File: src/rtl/key_led_ctrl.sv
// rtl/key_led_ctrl.sv - single-key debounced mode selector driving an 8-bit LED pattern stage
module key_led_ctrl #(
  parameter int DEBOUNCE_CYCLES = 540000,
  parameter int STEP_CYCLES     = 6750000
) (
  input  logic       clk,
  input  logic       rst_n,
  input  logic       key,
  output logic [1:0] ctrl,
  output logic [7:0] led
);

  localparam int DW = (DEBOUNCE_CYCLES > 2) ? $clog2(DEBOUNCE_CYCLES) : 1;
  localparam int SW = (STEP_CYCLES > 2) ? $clog2(STEP_CYCLES) : 1;
  localparam logic [DW-1:0] DB_LAST   = DW'(DEBOUNCE_CYCLES - 1);
  localparam logic [SW-1:0] STEP_LAST = SW'(STEP_CYCLES - 1);

  logic          sync1_q, sync1_d;
  logic          key_s_q, key_s_d;
  logic          db_q, db_d;
  logic [DW-1:0] db_cnt_q, db_cnt_d;
  logic          press_q, press_d;
  logic [1:0]    ctrl_q, ctrl_d;
  logic [1:0]    ctrl_prev_q, ctrl_prev_d;
  logic [SW-1:0] step_cnt_q, step_cnt_d;
  logic [7:0]    led_q, led_d;

  // Synchronise the raw key and accept a new level only after it has persisted long enough.
  always_comb begin
    sync1_d  = key;
    key_s_d  = sync1_q;
    db_d     = db_q;
    db_cnt_d = db_cnt_q;
    press_d  = 1'b0;
    if (key_s_q == db_q) begin
      db_cnt_d = '0;
    end else if (db_cnt_q == DB_LAST) begin
      db_d     = key_s_q;
      db_cnt_d = '0;
      // Only the pressed direction (debounced 1 -> 0) is an event.
      press_d  = ~key_s_q;
    end else begin
      db_cnt_d = db_cnt_q + DW'(1);
    end
  end

  // Each press advances the mode; 2-bit arithmetic gives the 3 -> 0 wrap.
  always_comb begin
    ctrl_d = press_q ? ctrl_q + 2'd1 : ctrl_q;
  end

  // LED pattern stage: a mode change reloads the pattern and restarts the step timer,
  // taking priority over a step tick landing on the same clock.
  always_comb begin
    ctrl_prev_d = ctrl_q;
    step_cnt_d  = step_cnt_q;
    led_d       = led_q;
    if (ctrl_q != ctrl_prev_q) begin
      step_cnt_d = '0;
      case (ctrl_q)
        2'd0:    led_d = 8'h00;
        2'd1:    led_d = 8'h01;
        2'd2:    led_d = 8'h80;
        default: led_d = 8'hFF;
      endcase
    end else if (step_cnt_q == STEP_LAST) begin
      step_cnt_d = '0;
      case (ctrl_q)
        2'd0:    led_d = 8'h00;
        2'd1:    led_d = {led_q[6:0], led_q[7]};
        2'd2:    led_d = {led_q[0], led_q[7:1]};
        default: led_d = ~led_q;
      endcase
    end else begin
      step_cnt_d = step_cnt_q + SW'(1);
    end
  end

  // State registers; synchroniser and debounced level reset to the released state.
  always_ff @(posedge clk or negedge rst_n) begin
    if (!rst_n) begin
      sync1_q     <= 1'b1;
      key_s_q     <= 1'b1;
      db_q        <= 1'b1;
      db_cnt_q    <= '0;
      press_q     <= 1'b0;
      ctrl_q      <= 2'd0;
      ctrl_prev_q <= 2'd0;
      step_cnt_q  <= '0;
      led_q       <= 8'h00;
    end else begin
      sync1_q     <= sync1_d;
      key_s_q     <= key_s_d;
      db_q        <= db_d;
      db_cnt_q    <= db_cnt_d;
      press_q     <= press_d;
      ctrl_q      <= ctrl_d;
      ctrl_prev_q <= ctrl_prev_d;
      step_cnt_q  <= step_cnt_d;
      led_q       <= led_d;
    end
  end

  assign ctrl = ctrl_q;
  assign led  = led_q;

endmodule

File: config.mk
export PLATFORM = ihp-sg13g2
export DESIGN_NAME = key_led_ctrl
export DESIGN_NICKNAME = d
export VERILOG_FILES = /design/src/rtl/key_led_ctrl.sv
export SDC_FILE = /design/constraint.sdc
export NUM_CORES = 1
export LEC_CHECK = 0
export ABC_AREA = 1
export BUFFER_PORTS_ARGS = -buffer_cell sg13g2_buf_1
export CAP_MARGIN = 20
export CORE_ASPECT_RATIO = 1.75
export CORE_MARGIN = 20
export CORE_UTILIZATION = 40
export DETAILED_ROUTE_END_ITERATION = 10
export PLACE_DENSITY = 0.6
export SLEW_MARGIN = 20
export SYNTH_ARGS = -nofsm -noshare
export SYNTH_HDL_FRONTEND = slang
export SYNTH_SLANG_ARGS = --single-unit
File: constraint.sdc
create_clock -name clk -period 3.3 [get_ports clk]
set_clock_uncertainty 0.1 [all_clocks]
set_input_delay 0 -clock clk [delete_from_list [all_inputs] [get_ports clk]]
set_output_delay 0 -clock clk [all_outputs]
set_load 0.05 [all_outputs]
File: ihp-sg13g2_excerpts/config.mk
# Excerpt of ihp-sg13g2/config.mk
# A value set with ?= is a default, which the design's own settings replace.
export DONT_USE_CELLS += \
sg13g2_lgcp_1 \
sg13g2_sighold \
sg13g2_slgcp_1 \
sg13g2_dfrbp_2
export MIN_ROUTING_LAYER    ?= Metal2
export MAX_ROUTING_LAYER    ?= Metal5
File: ihp-sg13g2_excerpts/tech.lef
# Excerpt of ihp-sg13g2/lef/sg13g2_tech.lef
LAYER Metal1
  TYPE ROUTING ;
  DIRECTION HORIZONTAL ;
  PITCH 0.42 ;
  WIDTH 0.16 ;
END Metal1
LAYER Metal2
  TYPE ROUTING ;
  DIRECTION VERTICAL ;
  PITCH 0.48 ;
  WIDTH 0.20 ;
END Metal2
LAYER Metal3
  TYPE ROUTING ;
  DIRECTION HORIZONTAL ;
  PITCH 0.42 ;
  WIDTH 0.20 ;
END Metal3
LAYER Metal4
  TYPE ROUTING ;
  DIRECTION VERTICAL ;
  PITCH 0.48 ;
  WIDTH 0.20 ;
END Metal4
LAYER Metal5
  TYPE ROUTING ;
  DIRECTION HORIZONTAL ;
  PITCH 0.42 ;
  WIDTH 0.20 ;
END Metal5
# Excerpt of ihp-sg13g2/lef/sg13g2_stdcell.lef
SITE CoreSite
  CLASS CORE ;
  SIZE 0.48 BY 3.78 ;
END CoreSite
File: ihp-sg13g2_excerpts/setRC.tcl
# Excerpt of ihp-sg13g2/setRC.tcl
# Resistance in kohm and capacitance in pF, per um of wire. Final timing uses extracted values instead.
set_layer_rc -layer Metal2 -resistance 2.53519E-03 -capacitance 1.69121E-04
set_layer_rc -layer Metal3 -resistance 1.54329E-03 -capacitance 1.82832E-04
set_layer_rc -layer Metal4 -resistance 6.31424E-04 -capacitance 1.66454E-04
set_layer_rc -layer Metal5 -resistance 6.84051E-04 -capacitance 8.57431E-05
set_wire_rc -signal -resistance 2.07259E-03 -capacitance 1.73072E-04
set_wire_rc -clock -resistance 2.48603E-03 -capacitance 1.44812E-04
File: ihp-sg13g2_excerpts/cells.lib
/* Excerpt of the cell library that the flow read, with its values unchanged. It holds, for a
   selection of cell families, the type with the most total area after synthesis of the first run.
   It also covers part of the worst setup path after synthesis of the first run. Delay tables are
   given for some arcs of that path, cut to the rows and columns near its slews and loads. Other
   cells, attributes and tables are omitted. */
/* ihp-sg13g2/lib/sg13g2_stdcell_typ_1p20V_25C.lib */
library (sg13g2_stdcell_typ_1p20V_25C) {
  delay_model : table_lookup;
  capacitive_load_unit (1,pf);
  leakage_power_unit : "1pW";
  time_unit : "1ns";
  voltage_unit : "1V";
  input_threshold_pct_fall : 50;
  input_threshold_pct_rise : 50;
  nom_temperature : 25;
  nom_voltage : 1.2;
  output_threshold_pct_fall : 50;
  output_threshold_pct_rise : 50;
  slew_lower_threshold_pct_fall : 20;
  slew_lower_threshold_pct_rise : 20;
  slew_upper_threshold_pct_fall : 80;
  slew_upper_threshold_pct_rise : 80;
  operating_conditions (sg13g2_stdcell_typ_1p20V_25C) {
    process : 1;
    temperature : 25;
    voltage : 1.2;
  }
  lu_table_template (TIMING_DELAY_7x7ds1) {
    variable_1 : input_net_transition;
    variable_2 : total_output_net_capacitance;
  }
  cell (sg13g2_dfrbpq_1) {
    area : 48.9888;
    cell_leakage_power : 510.516;
    pin (Q) {
      direction : "output";
      function : "IQ";
      max_capacitance : 0.3;
      timing () {
        related_pin : "CLK";
        timing_sense : non_unate;
        timing_type : rising_edge;
        cell_rise (TIMING_DELAY_7x7ds1) {
          index_1 ("0.0186, 0.0966");
          index_2 ("0.001, 0.0234");
          values ( \
            "0.156312, 0.221556", \
            "0.193883, 0.259702" \
          );
        }
      }
    }
    pin (CLK) {
      direction : "input";
      capacitance : 0.00276968;
    }
    pin (D) {
      direction : "input";
      capacitance : 0.00141962;
    }
    pin (RESET_B) {
      direction : "input";
      capacitance : 0.00508666;
    }
    ff (IQ,IQN) {
      clear : "RESET_B'";
      clocked_on : "CLK";
      next_state : "D";
    }
  }
  cell (sg13g2_inv_1) {
    area : 5.4432;
    cell_leakage_power : 63.0032;
    pin (Y) {
      direction : "output";
      function : "!(A)";
      max_capacitance : 0.3;
    }
    pin (A) {
      direction : "input";
      capacitance : 0.00286745;
    }
  }
  cell (sg13g2_nand2_1) {
    area : 7.2576;
    pin (Y) {
      direction : "output";
      function : "!(A*B)";
      max_capacitance : 0.3;
      timing () {
        related_pin : "A";
        timing_sense : negative_unate;
        timing_type : combinational;
        cell_rise (TIMING_DELAY_7x7ds1) {
          index_1 ("0.0186, 0.0966");
          index_2 ("0.001, 0.0234, 0.039");
          values ( \
            "0.022718, 0.0868603, 0.130096", \
            "0.0437056, 0.129513, 0.174291" \
          );
        }
      }
    }
    pin (A) {
      direction : "input";
      capacitance : 0.00288593;
    }
    pin (B) {
      direction : "input";
      capacitance : 0.00297812;
    }
  }
  cell (sg13g2_nand3_1) {
    area : 9.072;
    pin (Y) {
      direction : "output";
      function : "!(A*B*C)";
      max_capacitance : 0.3;
      timing () {
        related_pin : "A";
        timing_sense : negative_unate;
        timing_type : combinational;
        cell_fall (TIMING_DELAY_7x7ds1) {
          index_1 ("0.0966, 0.174");
          index_2 ("0.001, 0.0234");
          values ( \
            "0.0694206, 0.217081", \
            "0.0856332, 0.252329" \
          );
        }
      }
    }
    pin (A) {
      direction : "input";
      capacitance : 0.00287977;
    }
    pin (B) {
      direction : "input";
      capacitance : 0.00300949;
    }
    pin (C) {
      direction : "input";
      capacitance : 0.00297917;
    }
  }
  cell (sg13g2_nand4_1) {
    area : 10.8864;
    pin (Y) {
      direction : "output";
      function : "!(A*B*C*D)";
      max_capacitance : 0.3;
      timing () {
        related_pin : "A";
        timing_sense : negative_unate;
        timing_type : combinational;
        cell_fall (TIMING_DELAY_7x7ds1) {
          index_1 ("0.0966, 0.174");
          index_2 ("0.001, 0.0234");
          values ( \
            "0.0832838, 0.269501", \
            "0.101703, 0.302745" \
          );
        }
      }
    }
    pin (A) {
      direction : "input";
      capacitance : 0.00287103;
    }
    pin (B) {
      direction : "input";
      capacitance : 0.00301034;
    }
    pin (C) {
      direction : "input";
      capacitance : 0.00302907;
    }
    pin (D) {
      direction : "input";
      capacitance : 0.00299934;
    }
  }
  cell (sg13g2_nor2_1) {
    area : 7.2576;
    cell_leakage_power : 82.9235;
    pin (Y) {
      direction : "output";
      function : "!(A+B)";
      max_capacitance : 0.3;
    }
    pin (A) {
      direction : "input";
      capacitance : 0.00304068;
    }
    pin (B) {
      direction : "input";
      capacitance : 0.00291906;
    }
  }
  cell (sg13g2_nor2b_2) {
    area : 12.7008;
    pin (Y) {
      direction : "output";
      function : "!(A+!B_N)";
      max_capacitance : 0.6;
      timing () {
        related_pin : "B_N";
        timing_sense : positive_unate;
        timing_type : combinational;
        cell_rise (TIMING_DELAY_7x7ds1) {
          index_1 ("0.0186, 0.0966");
          index_2 ("0.001, 0.0468");
          values ( \
            "0.0785573, 0.213982", \
            "0.116584, 0.252127" \
          );
        }
      }
    }
    pin (A) {
      direction : "input";
      capacitance : 0.00567165;
    }
    pin (B_N) {
      direction : "input";
      capacitance : 0.00268047;
    }
  }
}
# [Cells and area after synthesis of the first run, for the excerpt's cell types]
[synth_cell_usage] lib_cell="dfrbpq_1" n=59 area_um2=2890.3
[synth_cell_usage] lib_cell="nor2_1" n=57 area_um2=413.7
[synth_cell_usage] lib_cell="inv_1" n=52 area_um2=283.0
[synth_cell_usage] lib_cell="nand2_1" n=29 area_um2=210.5
[synth_cell_usage] lib_cell="nand4_1" n=7 area_um2=76.2
[synth_cell_usage] lib_cell="nand3_1" n=5 area_um2=45.4
[synth_cell_usage] lib_cell="nor2b_2" n=2 area_um2=25.4
[synth_cell_usage] lib_cell="types not in the excerpt (15)" n=103 area_um2=1063.2
[synth_cell_usage] lib_cell="total" n=314 area_um2=5007.7

# [Cell delays on the worst setup path before layout of the first run]
# No wires, ideal clock.
[synth_launch] kind="reg2reg" launch_clock_arrival_ns=0.0000
[synth_path_arcs] lib_cell="dfrbpq_1" pins="CLK -> Q" edge_in_out="rise -> rise" input_slew_ns=0.0000 load_pF=0.0117 arc_delay_ns=0.1785
[synth_path_arcs] lib_cell="nand2_2" pins="A -> Y" edge_in_out="rise -> fall" input_slew_ns=0.0583 load_pF=0.0111 arc_delay_ns=0.0628
[synth_path_arcs] lib_cell="nor3_2" pins="C -> Y" edge_in_out="fall -> rise" input_slew_ns=0.0514 load_pF=0.0118 arc_delay_ns=0.1057
[synth_path_arcs] lib_cell="nand4_1" pins="A -> Y" edge_in_out="rise -> fall" input_slew_ns=0.1134 load_pF=0.0111 arc_delay_ns=0.1724
[synth_path_arcs] lib_cell="nor3_2" pins="C -> Y" edge_in_out="fall -> rise" input_slew_ns=0.1648 load_pF=0.0118 arc_delay_ns=0.1358
[synth_path_arcs] lib_cell="nand4_1" pins="A -> Y" edge_in_out="rise -> fall" input_slew_ns=0.1285 load_pF=0.0111 arc_delay_ns=0.1773
[synth_path_arcs] lib_cell="nor3_2" pins="C -> Y" edge_in_out="fall -> rise" input_slew_ns=0.1669 load_pF=0.0149 arc_delay_ns=0.1518
[synth_path_arcs] lib_cell="nand3_1" pins="A -> Y" edge_in_out="rise -> fall" input_slew_ns=0.1464 load_pF=0.0057 arc_delay_ns=0.1133
[synth_path_arcs] lib_cell="nand2_1" pins="A -> Y" edge_in_out="fall -> rise" input_slew_ns=0.0913 load_pF=0.0027 arc_delay_ns=0.0488
[synth_path_arcs] lib_cell="nor2b_2" pins="B_N -> Y" edge_in_out="rise -> rise" input_slew_ns=0.0368 load_pF=0.0014 arc_delay_ns=0.0886
[synth_path_end] arrival_ns=1.2348 required_time_ns=3.0811 slack_ns=1.8463

==> flow_metrics.tcl, run 1 <==
set metrics [dict create \
    status "complete, but fails checks" \
    violations "fanout limit" \
    grt_setup_unrepaired "no" \
    tightest_slew_ps 294 \
    final_cell_mix "dfrbpq_1, inv_1, nor2_1" \
    max-vdd-ir-drop_mv 2.78 \
    nets 362 \
    crit_arrival_ps 1720 \
    taps 0 \
    end_kind "flop" \
    grt_pass1_wl_um 12900 \
    antenna_found_initial 0 \
    fin_tns_setup_ps 0 \
    min_path_cells 3 \
    cts_sinks 59 \
    wl_metal3_um 2660 \
    finalSetupViolations 0 \
    ios 13 \
    metal2_length_um 4900 \
    min_path_type "primary input to flop" \
    post_cts.repair.setup_buffers 0 \
    synth_area_um2 5010 \
    place_hpwl_um 5770 \
    crit_path_max_incr_delay_ps 210 \
    die_w_um 125 \
    cts_tree "done" \
    io_buffers 12 \
    min_from "key" \
    reg2reg_to "db_cnt_q[19]" \
    slowest_stage "nand4_1" \
    crit_chain "nand2_2 > nor3_2 > nand4_1 > nor3_2 > nand4_1 > nor3_2 > nand3_1 > nand2_1 > nor2b_2" \
    pre_cts_ws_ps 1640 \
    critPathTopFamily "simple AND/OR/NAND/NOR gates" \
    seqCellArea_um2 2890 \
    clockPowerShare_pct 50.1 \
    fin_area_um2 5990 \
    drv_cap 0 \
    syn-instance-count 314 \
    fp-row-count 38 \
    first_iter_violations 98 \
    ys_warn_count 1 \
    ys_seq_area_share_pct 57.7 \
    cts_root_buf "buf_8" \
    core_um2 12100 \
    gp_congestion 0.467 \
    finalCritPeriodShare_pct 50.2 \
    critical_path_class "flop to flop" \
    multi_input_area_um2 1810 \
    setup_slack_ps 1640 \
    startpoint_type "flop" \
    clock_latency_ps 290 \
    path_buf_inv 0 \
    grt_max_degree 17 \
    wire_per_inst_um 21.4 \
    hold_viol 0 \
    drv_fanout 1 \
    cts.htree.levels 4 \
    crit_path_frequent_cell "nor3_2" \
    cts_made_buffers 17 \
    reg2reg_slack_ps 1640 \
    power_frac_seq_pct 48.9 \
    gr-total-overflow 0 \
    startpoint "db_cnt_q[0]" \
    syn-num-nets 317 \
    cp.required_ps 3370 \
    slew_violations 0 \
    avgSynthCellArea_um2 15.9 \
    ant_nets 0 \
    cts.path.max_buffers 2 \
    nFillCells 691 \
    r2r_cells 9 \
    p_switching_mw 0.279 \
    wl_metal4_um 179 \
    hold_path_end "key_s_d" \
    dpl-instance-area_um2 5180 \
    synth_seq_cells 59 \
    layout-drive-gt1-share_pct 9.94 \
    drc 0 \
    powerDensity_nw_per_um2 330 \
    grt_pass1_vias 2083 \
    diodes 0 \
    min_period_ps 1660 \
    p_int_mw 1.70 \
    synthToLayoutAreaGrowth_pct 19.6 \
    sw_frac_of_total_pct 14.1 \
    leakage_nw 416 \
    wl_um 7740 \
    r2r_start "db_cnt_q[0]" \
    routed.top_layer "Metal4" \
    first_pass_iters 4 \
    layout_commonest_cell "dfrbpq_1" \
    pwr-share-comb_pct 0.9 \
    via_per_inst 5.81 \
    dieArea_um2 23400 \
    grt_use_total_pct 5.01 \
    ys_types 22 \
    initial_core_util_pct 41.5 \
    vias 2103 \
    fmax_mhz 604 \
    finish.utilization_pct 49.7 \
    slew_headroom_pct 88.3 \
    crit_path_max_fanout 5 \
    clkSlewWorstSetupHoldPaths_ps 30 \
    die_height_um 188 \
]
## power by group through the flow
stage	logic [mW]	clock network [mW]	registers, mW
CTS	0.0191	1.01	0.968
global placement	0.0176	0	0.976
global route	0.0211	1.04	0.967
floorplan	0.00425	0	0.976
finish	0.0185	0.992	0.968
detailed placement	0.0175	0	0.976
## how the worst max path moves through the flow
stage                                end  slack (ps)  cells past startpoint
after global placement    step_cnt_q[18]        1690                     14
final                       db_cnt_q[19]        1640                      9
after detailed placement    db_cnt_q[19]        1640                      9
after floorplan             db_cnt_q[19]        1850                      9
after CTS                 step_cnt_q[18]        1620                     14
after global routing      step_cnt_q[18]        1430                     14
## logic make-up after synthesis
kind of cell	count (synthesis)	synth area share, %
and+or+nand+nor	161	27.8
DFF	59	57.7
buffers and inverters	55	6.09
AOI/OAI and AO/OA	34	6.99
xor gates and xnor gates	5	1.45
## area by class of cell
class | instances | area share [%]
repair buffers | 29 | 3.82
multi-input cells | 200 | 30.3
inverters | 52 | 4.72
flip-flops and latches | 59 | 48.2
clock buffers | 17 | 12.5
clock inverters | 5 | 0.454
## sequential cells by signal, summed over array words and instances (netlist names)
| signal | count |
|---|---|
| db_cnt_q | 20 |
| ctrl_prev_q | 2 |
| db_q | 1 |
| key_s_q | 1 |
| key_s_d | 1 |
| step_cnt_q | 23 |
| ctrl | 2 |
| led | 8 |
| press_q | 1 |
## Yosys cell counts, drive strengths merged
cell type / instances / area (um^2)
nor2: 62 / 468
dfrbpq: 59 / 2890
inv: 52 / 283
nor3: 39 / 390
nand2: 36 / 287
o21ai: 13 / 118
a21oi: 12 / 109
a221oi: 7 / 102
nand4: 7 / 76.2
nand3: 5 / 45.4
nor2b: 5 / 52.6
nor4: 4 / 43.5
buf: 3 / 21.8
xor2: 3 / 43.5
a22oi: 2 / 21.7
and2: 2 / 18.1
xnor2: 2 / 29.0
nand2b: 1 / 9.07
## metrics by stage
stage	total power, mW	std cells	hold slack [ps]
global route	2.03	362	84.3
detailed placement	0.993	338	11.9
floorplan	0.980	314	-49.2
finish	1.98	362	79.5
global placement	0.993	338	10.8
CTS	1.99	362	61.6
## timing repair
item,in CTS,in global routing
hold buffers,2,0
resized for setup,0,0
hold endpoints to repair,3,0
## metal layers
layer	track usage, %	up-vias
Metal5	0	-
Metal4	0	0
Metal3	6.09	38
Metal2	15.1	893
Metal1	-	1172
## tightest hold or removal path, cell delays in order
cell           delay [ps]
dlygate4sd3_1         340
buf_1                  60
inv_1                  20
No activity file was read; power rests on OpenSTA's default activity.
==> run 2, diff against run 1 <==
--- a/config.mk
+++ b/config.mk
@@ -5,14 +5,14 @@
 export SDC_FILE = /design/constraint.sdc
 export NUM_CORES = 1
 export LEC_CHECK = 0
-export ABC_AREA = 1
+export ABC_AREA = 0
 export BUFFER_PORTS_ARGS = -buffer_cell sg13g2_buf_1
 export CAP_MARGIN = 20
 export CORE_ASPECT_RATIO = 1.75
 export CORE_MARGIN = 20
 export CORE_UTILIZATION = 40
 export DETAILED_ROUTE_END_ITERATION = 10
-export PLACE_DENSITY = 0.6
+export PLACE_DENSITY = 0.59
 export SLEW_MARGIN = 20
 export SYNTH_ARGS = -nofsm -noshare
 export SYNTH_HDL_FRONTEND = slang
==> constraint.sdc (replaced) <==
create_clock -name clk -period 1.7 [get_ports clk]
set_clock_uncertainty 0.1 [all_clocks]
set_input_delay 0 -clock clk [delete_from_list [all_inputs] [get_ports clk]]
set_output_delay 0 -clock clk [all_outputs]
set_load 0.05 [all_outputs]
==> flow_metrics.tcl, run 2 <==
set metrics [dict create \
    ys_types 31 \
    finalSetupViolations 0 \
    synth_seq_cells 59 \
    grt_setup_unrepaired "no" \
    slowest_stage "nor4_2" \
    min_path_type "primary input to flop" \
    syn-num-nets 302 \
    die_w_um 128 \
    violations "fanout limit" \
    cts_root_buf "buf_8" \
    ys_warn_count 1 \
    via_per_inst 6.29 \
    dieArea_um2 24900 \
    path_buf_inv 1 \
    post_cts.repair.setup_buffers 0 \
    finalCritPeriodShare_pct 84.1 \
    synth.largest_area_cell "dfrbpq_1" \
    crit_chain "nand4_1 > buf_1 > nor4_2 > nand4_1 > xor2_1 > nor2_1" \
    hold_buffers 2 \
    drv_cap 0 \
    synth_mux_area_share_pct 3.33 \
    clock_latency_ps 290 \
    status "complete, but fails checks" \
    crit_path_max_incr_delay_ps 320 \
    top_register "step_cnt_q" \
    grt_pass1_vias 2126 \
    cts_sinks 59 \
    first_pass_iters 4 \
    fmax_mhz 700 \
    largest_reg_flops 23 \
    synth_compound_area_share_pct 3.86 \
    crit_arrival_ps 1500 \
    syn-instance-count 299 \
    synth_area_um2 5440 \
    nFillCells 770 \
    crit_path_frequent_cell "nand4_1" \
    layout-drive-gt1-share_pct 8.36 \
    gr-total-overflow 0 \
    avgSynthCellArea_um2 18.2 \
    ys_seq_area_share_pct 53.1 \
    hold_viol 0 \
    synth_top_area_share_pct 53.1 \
    cts.path.max_buffers 2 \
    layout_commonest_cell "dfrbpq_1" \
    critical_path_class "flop to flop" \
    synthXorXnorAreaFrac_pct 12.3 \
    synth_commonest_cells "dfrbpq_1, nor2_1, xor2_1" \
    slew_violations 0 \
    cts_made_buffers 17 \
    cts_resized 0 \
    powerDensity_nw_per_um2 604 \
    wire_per_inst_um 24.0 \
    clkSlewWorstSetupHoldPaths_ps 30 \
    max-vdd-ir-drop_mv 4.28 \
    finish.utilization_pct 47.9 \
    min_period_ps 1430 \
    vias 2182 \
    end_kind "flop" \
    die_height_um 194 \
    nets 347 \
    pre_cts_ws_ps 283 \
    grt_max_degree 17 \
    synth_most_common_cell "dfrbpq_1" \
    synth_area_leaders "dfrbpq_1, xor2_1, nor2_1" \
    core_um2 13300 \
    taps 0 \
    first_iter_violations 59 \
    leakage_nw 471 \
    grt_use_total_pct 5.03 \
    fin_tns_setup_ps 0 \
    synthToLayoutAreaGrowth_pct 17.0 \
    cts.htree.levels 4 \
    cts_tree "done" \
    synth_comb_area_leader "simple AND/OR/NAND/NOR gates" \
    power_mw 3.85 \
    seqCellArea_um2 2890 \
    synth-simple-area-share_pct 23.2 \
    startpoint_type "flop" \
    ios 13 \
    ys.flop_type "dfrbpq_1" \
    setup_slack_ps 271 \
    antenna_found_initial 0 \
    io_buffers 12 \
    critPathTopFamily "simple AND/OR/NAND/NOR gates" \
    multi_input_area_um2 2320 \
    crit_path_max_fanout 7 \
    final_cell_mix "dfrbpq_1, nor2_1, buf_1" \
    slew_headroom_pct 87.8 \
    initial_core_util_pct 41.0 \
    diodes 0 \
    grt_pass1_wl_um 13500 \
    tightest_slew_ps 306 \
    drc 0 \
    wl_um 8330 \
    place_hpwl_um 6120 \
    cp.required_ps 1770 \
    fp-row-count 40 \
    ant_nets 0 \
    gp_congestion 0.468 \
    drv_fanout 1 \
]
-- run 2: changes by cell type in the layout (fill, tap and decap cells not counted), sizes merged, moves of 9 or more --
| cell | before | now |
|---|---|---|
| inv | 57 | 18 |
| mux2 | 0 | 10 |
| nand2 | 36 | 23 |
| nor4 | 4 | 14 |
| a21oi | 12 | 2 |
| buf | 44 | 54 |
| nor2 | 62 | 48 |
| xnor2 | 2 | 19 |
| nand3 | 5 | 14 |
| nor3 | 39 | 5 |
| xor2 | 3 | 27 |
-- run 2: where the power goes --
group          internal, mW  total [mW]  switching (mW)
registers              1.88        1.88         0.00448
logic                0.0114      0.0375          0.0260
clock network          1.41        1.93           0.514
total                  3.30        3.85           0.545
-- run 2: per-layer routing --
metal   global-route usage, %  routed length [um]
Metal2                   14.6                5120
Metal3                   6.54                3000
Metal4                      0                 206
Metal5                      0                   0
-- run 2: layout make-up --
cell class	count	share of cell area, %
repair buffers	39	4.79
clock buffers	17	11.8
multi-input cells	214	36.5
clock inverters	5	0.427
flip-flops and latches	59	45.4
inverters	13	1.11
-- run 2: logic make-up (layout without fill, tap and decap cells) --
kind of cell              after synthesis  in the layout
xor gates and xnor gates               46             46
buffers and inverters                  26             74
muxes                                  10             10
DFF                                    59             59
AOI/OAI and AO/OA                      22             22
and+or+nand+nor                       136            136
-- run 2: path summary, 6_finish.rpt --
check	from	endpoint	slack (ps)	cells after the start
min in group asynchronous	rst_n	step_cnt_q[12]	280	2
worst min register to register	key_s_d	key_s_q	90	0
worst min-delay path	key	key_s_d	70	3
worst max-delay path	step_cnt_q[0]	step_cnt_q[15]	270	6
max in group asynchronous	rst_n	db_cnt_q[10]	770	4
worst max register to register	step_cnt_q[0]	step_cnt_q[15]	270	6
-- run 2: tightest hold or removal path, delay by kind of cell --
family	cells	cell delay, ps
buffers and inverters	3	430
-- run 2: through the flow --
| step | instance area, um^2 | hold slack, ps | std cells |
|---|---|---|---|
| after global placement | 5560 | 10.4 | 323 |
| after CTS | 6370 | 53.5 | 347 |
| after floorplan | 5440 | -49.2 | 299 |
| final | 6370 | 73.8 | 347 |
| after detailed placement | 5560 | 10.9 | 323 |
| after global routing | 6370 | 56.3 | 347 |
==> run 3, diff against run 2 <==
--- a/config.mk
+++ b/config.mk
@@ -12,7 +12,7 @@
 export CORE_MARGIN = 20
 export CORE_UTILIZATION = 40
 export DETAILED_ROUTE_END_ITERATION = 10
-export PLACE_DENSITY = 0.59
+export PLACE_DENSITY = 0.62
 export SLEW_MARGIN = 20
 export SYNTH_ARGS = -nofsm -noshare
 export SYNTH_HDL_FRONTEND = slang
==> constraint.sdc (replaced) <==
create_clock -name clk -period 1.15 [get_ports clk]
set_clock_uncertainty 0.1 [all_clocks]
set_input_delay 0 -clock clk [delete_from_list [all_inputs] [get_ports clk]]
set_output_delay 0 -clock clk [all_outputs]
set_load 0.05 [all_outputs]
==> flow_metrics.tcl, run 3 (synthesized netlist as in run 2, its figures left out) <==
set metrics [dict create \
    critical_path_class "flop to flop" \
    max-vdd-ir-drop_mv 6.33 \
    min_path_type "primary input to flop" \
    r2r_start "step_cnt_q[3]" \
    min_path_cells 3 \
    tightest_slew_ps 277 \
    end_kind "flop" \
    finalSetupViolations 37 \
    startpoint_type "flop" \
    grt_pass1_wl_um 15200 \
    min_from "key" \
    cts_tree "done" \
    path_buf_inv 1 \
    dpl.cell_count 394 \
    via_per_inst 5.58 \
    crit_arrival_ps 1390 \
    cp.required_ps 1230 \
    crit_path_frequent_cell "nand4_1" \
    cts_root_buf "buf_8" \
    cts_made_buffers 17 \
    timing.hold.ws_ps 69.8 \
    layout-drive-gt1-share_pct 21.4 \
    status "complete, but fails checks" \
    place_hpwl_um 6710 \
    r2r_cells 6 \
    drc 0 \
    wl_metal3_um 3160 \
    metal2_length_um 5850 \
    top_register "step_cnt_q" \
    critPathTopFamily "simple AND/OR/NAND/NOR gates" \
    fp-row-count 40 \
    min_period_ps 1310 \
    grt_use_total_pct 5.56 \
    die_height_um 194 \
    clkSlewWorstSetupHoldPaths_ps 30 \
    crit_path_max_fanout 5 \
    io_buffers 12 \
    final_cell_mix "buf_1, dfrbpq_1, nor2_1, xor2_1, nor2_2" \
    initial_core_util_pct 41.0 \
    reg2reg_slack_ps -160 \
    synthToLayoutAreaGrowth_pct 35.7 \
    powerDensity_nw_per_um2 791 \
    leakage_nw 421 \
    grt_pass1_vias 2521 \
    fmax_mhz 762 \
    first_iter_violations 98 \
    core_um2 13300 \
    taps 0 \
    hold_viol 0 \
    cts_sinks 59 \
    wl_metal4_um 227 \
    ant_nets 0 \
    violations "fanout limit, setup timing" \
    crit_chain "nand4_1 > buf_4 > nor4_2 > nand4_1 > xor2_1 > nor2_2" \
    vias 2471 \
    slew_violations 0 \
    gr-total-overflow 0 \
    cts.path.max_buffers 2 \
    wire_per_inst_um 20.9 \
    routed.top_layer "Metal5" \
    slew_headroom_pct 88.9 \
    crit_path_max_incr_delay_ps 230 \
    cts.htree.levels 4 \
    gp_congestion 0.468 \
    wl_um 9250 \
    setup_slack_ps -163 \
    finalCritPeriodShare_pct 114 \
    first_pass_iters 4 \
    pre_cts_ws_ps -154 \
    nets 433 \
    grt_setup_unrepaired "yes" \
    largest_reg_flops 23 \
    clock_latency_ps 290 \
    layout_commonest_cell "buf_1" \
    drv_cap 0 \
    die_w_um 128 \
    ios 13 \
    fin_cells 443 \
    antenna_found_initial 0 \
    grt_max_degree 17 \
    hold_path_end "key_s_d" \
    dieArea_um2 24900 \
    drv_fanout 1 \
    diodes 0 \
    slowest_stage "nor4_2" \
    reg2reg_to "step_cnt_q[15]" \
]
## run 3: routing by layer
| metal | global-route usage, % | up-vias |
|---|---|---|
| Metal4 | 0 | 4 |
| Metal5 | 0 | - |
| Metal2 | 16.2 | 1073 |
| Metal3 | 7.12 | 53 |
| Metal1 | - | 1341 |
## run 3: metrics by stage
step	total power [mW]	cell area [um^2]	util, %	setup TNS, ps
global route	5.99	7380	55.6	-6710
detailed placement	2.87	6240	47.0	-3530
CTS	5.88	7270	54.8	-3570
finish	5.84	7380	55.6	-3620
global placement	2.87	6240	47.0	-2760
floorplan	2.83	5560	-	-2930
## run 3: worst max path at each step
stage	start	to	cells after the start
5_1_grt	step_cnt_q[3]	step_cnt_q[19]	8
2_1_floorplan	step_cnt_q[18]	led[7]	6
3_3_place_gp	step_cnt_q[3]	led[5]	7
6_report	step_cnt_q[3]	step_cnt_q[15]	6
3_5_place_dp	step_cnt_q[3]	step_cnt_q[18]	7
4_1_cts	step_cnt_q[0]	led[5]	7
## run 3: timing repair
| action | 4_1_cts | 5_1_grt |
|---|---|---|
| hold buffers | 2 | 0 |
| setup endpoints to repair | 37 | 42 |
| pin swaps | 20 | 22 |
| resized for setup | 11 | 15 |
| hold endpoints to repair | 4 | 0 |
| setup buffers | 10 | 7 |
## run 3: cell type report
type                            instances  area (um^2)
Inverter                               13         70.8
Fill cell                             703         5900
Clock buffer                           27          822
Sequential cell                        59         2910
Clock inverter                          5         27.2
Multi-Input combinational cell        214         2480
Timing Repair Buffer                  125         1080
## run 3: tightest hold or removal path, delay by kind of cell
family,cells,cell delay (ps)
buffers and inverters,3,420
## run 3: power breakdown
group | internal (mW) | switching (mW) | total [mW]
clock network | 2.19 | 0.793 | 2.98
registers | 2.78 | 0.00319 | 2.78
logic | 0.0296 | 0.0464 | 0.0760
total | 5.00 | 0.842 | 5.84
